<file path="config.mk">
export PLATFORM = asap7
export DESIGN_NAME = branch_resolution_unit_flat
export DESIGN_NICKNAME = d
export VERILOG_FILES = /design/src/rtl/branch_resolution_unit_if.sv /design/src/rtl/branch_resolution_unit.sv /design/src/flat_wrapper.sv
export SDC_FILE = /design/constraint.sdc
export NUM_CORES = 1
export LEC_CHECK = 0
export ABC_CLOCK_PERIOD_IN_PS = 1580
export BUFFER_PORTS_ARGS = -buffer_cell BUFx2_ASAP7_75t_R
export CAP_MARGIN = 40
export CORE_MARGIN = 1.5
export CORE_UTILIZATION = 65
export CORNER = BC
export CTS_BUF_LIST = BUFx4_ASAP7_75t_R
export DETAILED_ROUTE_END_ITERATION = 7
export HOLD_SLACK_MARGIN = 12.0
export PLACE_DENSITY_LB_ADDON = 0.3
export SYNTH_ARGS = -nofsm -noshare
export SYNTH_HDL_FRONTEND = slang
export SYNTH_SLANG_ARGS = --single-unit
</file>
<file path="constraint.sdc">
# times in ps, capacitances in fF
create_clock -name clk -period 1580 [get_ports clk]
set_input_delay 158 -clock clk [delete_from_list [all_inputs] [get_ports clk]]
set_output_delay 158 -clock clk [all_outputs]
set_load 5 [all_outputs]
</file>
<file path="src/rtl/branch_resolution_unit_if.sv">
// Execute-stage branch resolution bus: decode-side prediction in, redirect/predictor-update/counters out.
interface branch_resolution_unit_if #(
    parameter int DATA_WIDTH = 32,
    parameter int CNT_WIDTH  = 32
);
    logic                  stall_e;
    logic                  d_valid;
    logic [DATA_WIDTH-1:0] d_pc;
    logic [DATA_WIDTH-1:0] d_instr;
    logic                  d_pred_taken;
    logic [DATA_WIDTH-1:0] d_pred_target;
    logic                  e_branch_cond;
    logic [DATA_WIDTH-1:0] e_rs1;
    logic                  mispredict;
    logic [DATA_WIDTH-1:0] redirect_pc;
    logic                  upd_valid;
    logic [DATA_WIDTH-1:0] upd_pc;
    logic                  upd_taken;
    logic [DATA_WIDTH-1:0] upd_target;
    logic                  upd_uncond;
    logic                  upd_invalidate;
    logic [CNT_WIDTH-1:0]  branch_count;
    logic [CNT_WIDTH-1:0]  mispredict_count;

    modport master (
        output stall_e, d_valid, d_pc, d_instr, d_pred_taken, d_pred_target,
               e_branch_cond, e_rs1,
        input  mispredict, redirect_pc, upd_valid, upd_pc, upd_taken, upd_target,
               upd_uncond, upd_invalidate, branch_count, mispredict_count
    );

    modport slave (
        input  stall_e, d_valid, d_pc, d_instr, d_pred_taken, d_pred_target,
               e_branch_cond, e_rs1,
        output mispredict, redirect_pc, upd_valid, upd_pc, upd_taken, upd_target,
               upd_uncond, upd_invalidate, branch_count, mispredict_count
    );
endinterface

</file>
<file path="src/rtl/branch_resolution_unit.sv">
// Resolves branches/jumps in execute against the fetch prediction, redirects on
// mispredict and feeds a registered update packet back to the predictor.
module branch_resolution_unit #(
    parameter int DATA_WIDTH = 32,
    parameter int CNT_WIDTH  = 32
) (
    input logic                      clk,
    input logic                      rst,
    branch_resolution_unit_if.slave  bus
);
    localparam logic [6:0] OP_BR   = 7'b1100011;
    localparam logic [6:0] OP_JAL  = 7'b1101111;
    localparam logic [6:0] OP_JALR = 7'b1100111;

    typedef struct packed {
        logic [DATA_WIDTH-1:0] pc;
        logic                  taken;
        logic [DATA_WIDTH-1:0] target;
        logic                  uncond;
        logic                  invalidate;
    } upd_t;

    logic                  e_valid;
    logic [DATA_WIDTH-1:0] e_pc;
    logic [DATA_WIDTH-1:0] e_instr;
    logic                  e_pred_taken;
    logic [DATA_WIDTH-1:0] e_pred_target;

    logic                  is_br, is_jal, is_jalr, is_ctrl;
    logic [DATA_WIDTH-1:0] b_imm, j_imm, i_imm;
    logic [DATA_WIDTH-1:0] jalr_sum;
    logic [DATA_WIDTH-1:0] actual_target;
    logic [DATA_WIDTH-1:0] fallthrough;
    logic                  actual_taken;
    logic                  resolve;
    logic                  mispredict;

    upd_t                  upd_q;
    logic                  upd_valid_q;
    logic [CNT_WIDTH-1:0]  branch_cnt_q;
    logic [CNT_WIDTH-1:0]  mispredict_cnt_q;

    assign is_br   = (e_instr[6:0] == OP_BR);
    assign is_jal  = (e_instr[6:0] == OP_JAL);
    assign is_jalr = (e_instr[6:0] == OP_JALR);
    assign is_ctrl = is_br | is_jal | is_jalr;

    assign b_imm = {{(DATA_WIDTH-12){e_instr[31]}}, e_instr[7], e_instr[30:25], e_instr[11:8], 1'b0};
    assign j_imm = {{(DATA_WIDTH-20){e_instr[31]}}, e_instr[19:12], e_instr[20], e_instr[30:21], 1'b0};
    assign i_imm = {{(DATA_WIDTH-12){e_instr[31]}}, e_instr[31:20]};

    assign jalr_sum    = bus.e_rs1 + i_imm;
    assign fallthrough = e_pc + DATA_WIDTH'(4);

    always_comb begin
        actual_target = e_pc + b_imm;
        actual_taken  = 1'b0;
        if (is_br) begin
            actual_taken = bus.e_branch_cond;
        end else if (is_jal) begin
            actual_target = e_pc + j_imm;
            actual_taken  = 1'b1;
        end else if (is_jalr) begin
            actual_target = {jalr_sum[DATA_WIDTH-1:1], 1'b0};
            actual_taken  = 1'b1;
        end
    end

    assign resolve    = e_valid & ~bus.stall_e;
    // A taken/taken pair can still mispredict when the predicted target was stale.
    assign mispredict = resolve & ((actual_taken != e_pred_taken) |
                                   (actual_taken & e_pred_taken & (actual_target != e_pred_target)));

    assign bus.mispredict  = mispredict;
    assign bus.redirect_pc = !mispredict ? '0 : (actual_taken ? actual_target : fallthrough);

    // Execute register; a mispredict means the decode slot holds a wrong-path instruction.
    always_ff @(posedge clk) begin
        if (rst) begin
            e_valid       <= 1'b0;
            e_pc          <= '0;
            e_instr       <= '0;
            e_pred_taken  <= 1'b0;
            e_pred_target <= '0;
        end else if (!bus.stall_e) begin
            if (mispredict) begin
                e_valid <= 1'b0;
            end else begin
                e_valid       <= bus.d_valid;
                e_pc          <= bus.d_pc;
                e_instr       <= bus.d_instr;
                e_pred_taken  <= bus.d_pred_taken;
                e_pred_target <= bus.d_pred_target;
            end
        end
    end

    always_ff @(posedge clk) begin
        if (rst) begin
            upd_valid_q <= 1'b0;
            upd_q       <= '0;
        end else if (resolve && is_ctrl) begin
            upd_valid_q      <= 1'b1;
            upd_q.pc         <= e_pc;
            upd_q.taken      <= actual_taken;
            upd_q.target     <= actual_target;
            upd_q.uncond     <= is_jal | is_jalr;
            upd_q.invalidate <= 1'b0;
        end else if (resolve && e_pred_taken) begin
            upd_valid_q      <= 1'b1;
            upd_q.pc         <= e_pc;
            upd_q.taken      <= 1'b0;
            upd_q.target     <= fallthrough;
            upd_q.uncond     <= 1'b0;
            upd_q.invalidate <= 1'b1;
        end else begin
            upd_valid_q <= 1'b0;
        end
    end

    always_ff @(posedge clk) begin
        if (rst) begin
            branch_cnt_q     <= '0;
            mispredict_cnt_q <= '0;
        end else begin
            if (resolve && is_ctrl) branch_cnt_q <= branch_cnt_q + CNT_WIDTH'(1);
            if (mispredict)         mispredict_cnt_q <= mispredict_cnt_q + CNT_WIDTH'(1);
        end
    end

    assign bus.upd_valid        = upd_valid_q;
    assign bus.upd_pc           = upd_q.pc;
    assign bus.upd_taken        = upd_q.taken;
    assign bus.upd_target       = upd_q.target;
    assign bus.upd_uncond       = upd_q.uncond;
    assign bus.upd_invalidate   = upd_q.invalidate;
    assign bus.branch_count     = branch_cnt_q;
    assign bus.mispredict_count = mispredict_cnt_q;
endmodule

</file>
<file path="src/flat_wrapper.sv">
// flat-port wrapper written by rule: the top's interface ports become plain ports
module branch_resolution_unit_flat 
#(
    parameter int DATA_WIDTH = 32,
    parameter int CNT_WIDTH  = 32
)
  (clk, rst, bus_stall_e, bus_d_valid, bus_d_pc, bus_d_instr, bus_d_pred_taken, bus_d_pred_target, bus_e_branch_cond, bus_e_rs1, bus_mispredict, bus_redirect_pc, bus_upd_valid, bus_upd_pc, bus_upd_taken, bus_upd_target, bus_upd_uncond, bus_upd_invalidate, bus_branch_count, bus_mispredict_count);
  branch_resolution_unit_if #(.DATA_WIDTH(DATA_WIDTH), .CNT_WIDTH(CNT_WIDTH)) bus_i ();
  input logic clk;
  input logic rst;
  input wire logic [$bits(bus_i.stall_e)-1:0] bus_stall_e;
  input wire logic [$bits(bus_i.d_valid)-1:0] bus_d_valid;
  input wire logic [$bits(bus_i.d_pc)-1:0] bus_d_pc;
  input wire logic [$bits(bus_i.d_instr)-1:0] bus_d_instr;
  input wire logic [$bits(bus_i.d_pred_taken)-1:0] bus_d_pred_taken;
  input wire logic [$bits(bus_i.d_pred_target)-1:0] bus_d_pred_target;
  input wire logic [$bits(bus_i.e_branch_cond)-1:0] bus_e_branch_cond;
  input wire logic [$bits(bus_i.e_rs1)-1:0] bus_e_rs1;
  output wire logic [$bits(bus_i.mispredict)-1:0] bus_mispredict;
  output wire logic [$bits(bus_i.redirect_pc)-1:0] bus_redirect_pc;
  output wire logic [$bits(bus_i.upd_valid)-1:0] bus_upd_valid;
  output wire logic [$bits(bus_i.upd_pc)-1:0] bus_upd_pc;
  output wire logic [$bits(bus_i.upd_taken)-1:0] bus_upd_taken;
  output wire logic [$bits(bus_i.upd_target)-1:0] bus_upd_target;
  output wire logic [$bits(bus_i.upd_uncond)-1:0] bus_upd_uncond;
  output wire logic [$bits(bus_i.upd_invalidate)-1:0] bus_upd_invalidate;
  output wire logic [$bits(bus_i.branch_count)-1:0] bus_branch_count;
  output wire logic [$bits(bus_i.mispredict_count)-1:0] bus_mispredict_count;
  assign bus_i.stall_e = bus_stall_e;
  assign bus_i.d_valid = bus_d_valid;
  assign bus_i.d_pc = bus_d_pc;
  assign bus_i.d_instr = bus_d_instr;
  assign bus_i.d_pred_taken = bus_d_pred_taken;
  assign bus_i.d_pred_target = bus_d_pred_target;
  assign bus_i.e_branch_cond = bus_e_branch_cond;
  assign bus_i.e_rs1 = bus_e_rs1;
  assign bus_mispredict = bus_i.mispredict;
  assign bus_redirect_pc = bus_i.redirect_pc;
  assign bus_upd_valid = bus_i.upd_valid;
  assign bus_upd_pc = bus_i.upd_pc;
  assign bus_upd_taken = bus_i.upd_taken;
  assign bus_upd_target = bus_i.upd_target;
  assign bus_upd_uncond = bus_i.upd_uncond;
  assign bus_upd_invalidate = bus_i.upd_invalidate;
  assign bus_branch_count = bus_i.branch_count;
  assign bus_mispredict_count = bus_i.mispredict_count;
  branch_resolution_unit #(.DATA_WIDTH(DATA_WIDTH), .CNT_WIDTH(CNT_WIDTH)) u_core (.clk(clk), .rst(rst), .bus(bus_i));
endmodule
</file>
==> results.yml <==
cts:
  cts_buffers: 41
  path_clk_slew_ps: 15
  cts-root-buf: "BUFx4"
  clock-sinks: 230
  postCtsSetupRepairBufs: 0
  cts_hold_repair.buffers: 0
  clk-insertion-delay-late_ps: 75
  h-tree-depth: 2
  cts_tree: "done"
  clk_path_buf_depth: 3
  cts_repair_resize_count: 0
sta:
  finClkSkew_ps: 6.62
  finalSetupTns_ps: 0
  rsz0062_at_grt: "false"
  tightest_slew_ps: 320
  relSlewSlack_pct: -0.0546
  min_period_ps: 882
  worst_slack_ps: 698
  slew_viol_final: 3
  hold_viol_final: 0
  min_period_over_period_pct: 55.8
  fmax_mhz: 1130
  setup_viol: 0
pwr:
  p_clk_share_pct: 27.8
  p_switching_uw: 190
  combPwrFrac_pct: 30.8
  peakVddDrop_mv: 0.958
  power_frac_seq_pct: 41.4
  cellPowerDensity_nw_per_um2: 2050
  p_sw_share_pct: 31.5
  intPower_uw: 412
  leakage_uw: 0.203
floorplan:
  die_area_um2: 551
  rows: 75
  io_pins: 299
  start_util_pct: 65.9
  dieHeight_um: 23.5
  coreArea_um2: 413
  die_w_um: 23.5
synth:
  synth_area_per_cell_um2: 0.121
  synth_top_area_share_pct: 24.6
  yosysSeqAreaShare_pct: 24.6
  syn_nets: 2393
  synth_cell_types: 42
  post-synth-top-area-cell: "DFFHQNx1"
  synth.ff_latch_count: 230
  yosys-top-cells-area: "DFFHQNx1 25%, XNOR2x2 8.7%, NAND2x1 6.8%"
  synth_commonest_cells: "230 x DFFHQNx1, 212 x NAND2x1, 210 x INVx1"
  synth_top_flop_cell: "DFFHQNx1"
  synth_warnings: 1
  synthArstFlopShare_pct: 0
  yosysMostFrequentCell: "DFFHQNx1"
  synth.cell_area_um2: 273
  synth_cells: 2256
grt:
  grt_pass1_vias: 19400
  grtUsageTotal_pct: 15.1
  grt_max_degree: 108
  grt-ovfl-total: 0
  grt_pass1_wl_mm: 10.8
drt:
  vias: 22200
  wl_m3_mm: 3.40
  drc: 0
  m2_length_mm: 2.50
  drt-pass1-iter-count: 4
  drtAntennaViolNets: 0
  wl_mm: 7.25
  via_per_inst: 8.53
  dr.first_iter.drc_count: 546
  wl_m4_mm: 1.08
  routedWlPerCell_um: 2.79
setup_path:
  required_ps: 1422
  start_kind: "flip-flop"
  crit_fanout: 53
  crit_path_end_kind: "output port"
  arrival_ps: 724
  crit_type: "reg -> out"
placement:
  placed_area_um2: 287
  place_inst: 2535
  gp_congestion: 0.620
  dp_slack_ps: 742
  dp_hpwl_mm: 5.61
  portBuffers: 298
cells_and_area:
  final_cell_area_um2: 294
  drive_gt1_share_pct: 44.8
  fin_cells: 2599
  area_growth_pct: 7.72
  fin_util_pct: 71.0
  final_nets: 2565
  antennaDiodeCount: 0
  n_fill_cell: 2152
hold_path:
  hold_path_class: "reg -> reg"
run_status:
  status: "finished with violations"
  violations: "max-slew violations"
job:
  drv_cap: 0
[final cells by class]
class                           count  area, µm²  share of cell area [%]
Clock inverter                      9      0.598                   0.204
Sequential cell                   230       67.1                    22.9
Tap cell                          150       4.37                    1.49
Inverter                          210       9.21                    3.14
Timing Repair Buffer              312       24.4                    8.30
Multi-Input combinational cell   1633        182                    62.1
Clock buffer                       55       5.61                    1.91
[power by group through the flow]
stage / combinational [µW] / sequential [µW] / clock [µW]
floorplan: 173 / 240 / 0
global placement: 178 / 256 / 0
detailed placement: 182 / 255 / 0
CTS: 182 / 248 / 167
global route: 191 / 249 / 175
finish: 186 / 249 / 168
[kinds of logic (layout without fill, tap and decap cells)]
| kind of cell | after synthesis | after routing | share of synthesized area, % |
|---|---|---|---|
| buffers and inverters | 393 | 586 | 8.53 |
| adders and majority gates | 22 | 22 | 1.14 |
| AOI/OAI and AO/OA | 588 | 588 | 25.8 |
| DFF | 230 | 230 | 24.6 |
| and+or+nand+nor | 813 | 813 | 27.6 |
| xor gates and xnor gates | 210 | 210 | 12.4 |
[state kept, by name, summed over array words and instances (netlist names)]
signal                       flops
u_core.e_pred_taken              1
u_core.e_valid                   1
u_core.bus.mispredict_count     32
u_core.e_instr                  32
u_core.e_pc                     32
u_core.bus.upd_target           32
u_core.bus.upd_valid             1
u_core.bus.upd_uncond            1
u_core.bus.upd_taken             1
u_core.bus.upd_invalidate        1
u_core.bus.upd_pc               32
u_core.e_pred_target            32
u_core.bus.branch_count         32
[final timing paths]
path / from / to / slack [ps] / depth (start not counted)
min: u_core.bus.mispredict_count[13]$_SDFFE_PP0P_ / u_core.bus.mispredict_count[13]$_SDFFE_PP0P_ / 46 / 1
max reg2reg: u_core.e_instr[31]$_SDFFE_PP0P_ / u_core.e_instr[19]$_SDFFE_PP0P_ / 707 / 17
max: u_core.e_instr[31]$_SDFFE_PP0P_ / bus_redirect_pc[3] / 698 / 15
min reg2reg: u_core.bus.mispredict_count[13]$_SDFFE_PP0P_ / u_core.bus.mispredict_count[13]$_SDFFE_PP0P_ / 46 / 1
[layer usage]
| layer | vias up | track usage, % | part of all wire, % |
|---|---|---|---|
| M2 | 11700 | 34.9 | 34 |
| M1 | 8198 | - | - |
| M4 | 269 | 5.40 | 15 |
| M3 | 1949 | 29.7 | 47 |
| M6 | 0 | 0 | 0.069 |
| M5 | 6 | 3.51 | 3.6 |
| M7 | - | 0 | 0 |
[metrics by stage]
step / total power (µW) / hold slack, ps
finish: 602 / 45.6
floorplan: 413 / 42.2
global placement: 434 / 43.5
detailed placement: 437 / 44.5
CTS: 598 / 45.0
global route: 615 / 48.0
[cells in the final DEF (no fill, tap or decap), types with 9 or more instances in the layout]
master	Yosys	routed
AND2x2	153	153
AND3x1	98	98
AND4x1	44	44
AND5x1	15	15
AO211x2	14	14
AO21x1	137	137
AO221x1	15	15
AO222x2	9	9
AO22x1	19	19
AO32x1	14	14
AOI211x1	14	14
AOI21x1	48	48
BUFx2	165	298
BUFx4	0	55
DFFHQNx1	230	229
INVx1	210	209
MAJx2	19	19
NAND2x1	212	211
NOR2x1	76	76
NOR3x1	12	12
OA211x2	159	159
OA21x2	64	64
OA222x2	12	12
OA22x2	10	10
OAI21x1	44	44
OR2x2	60	59
OR3x1	66	66
OR4x1	36	36
OR5x1	33	33
XNOR2x2	147	147
XOR2x2	62	62
[worst max-delay path: stages (launching register included)]
cell,delay [ps]
DFFHQNx3,83
INVx1,84
BUFx12f,35
OR4x1,37
OAI21x1,21
AND5x1,44
AOI211x1,22
OAI21x1,21
NOR2x1,12
OR5x1,30
OR5x1,33
OR4x1,27
OA21x2,29
BUFx3,36
OA211x2,61
BUFx2,21
Note: power is estimated with default switching activity, not from simulation.
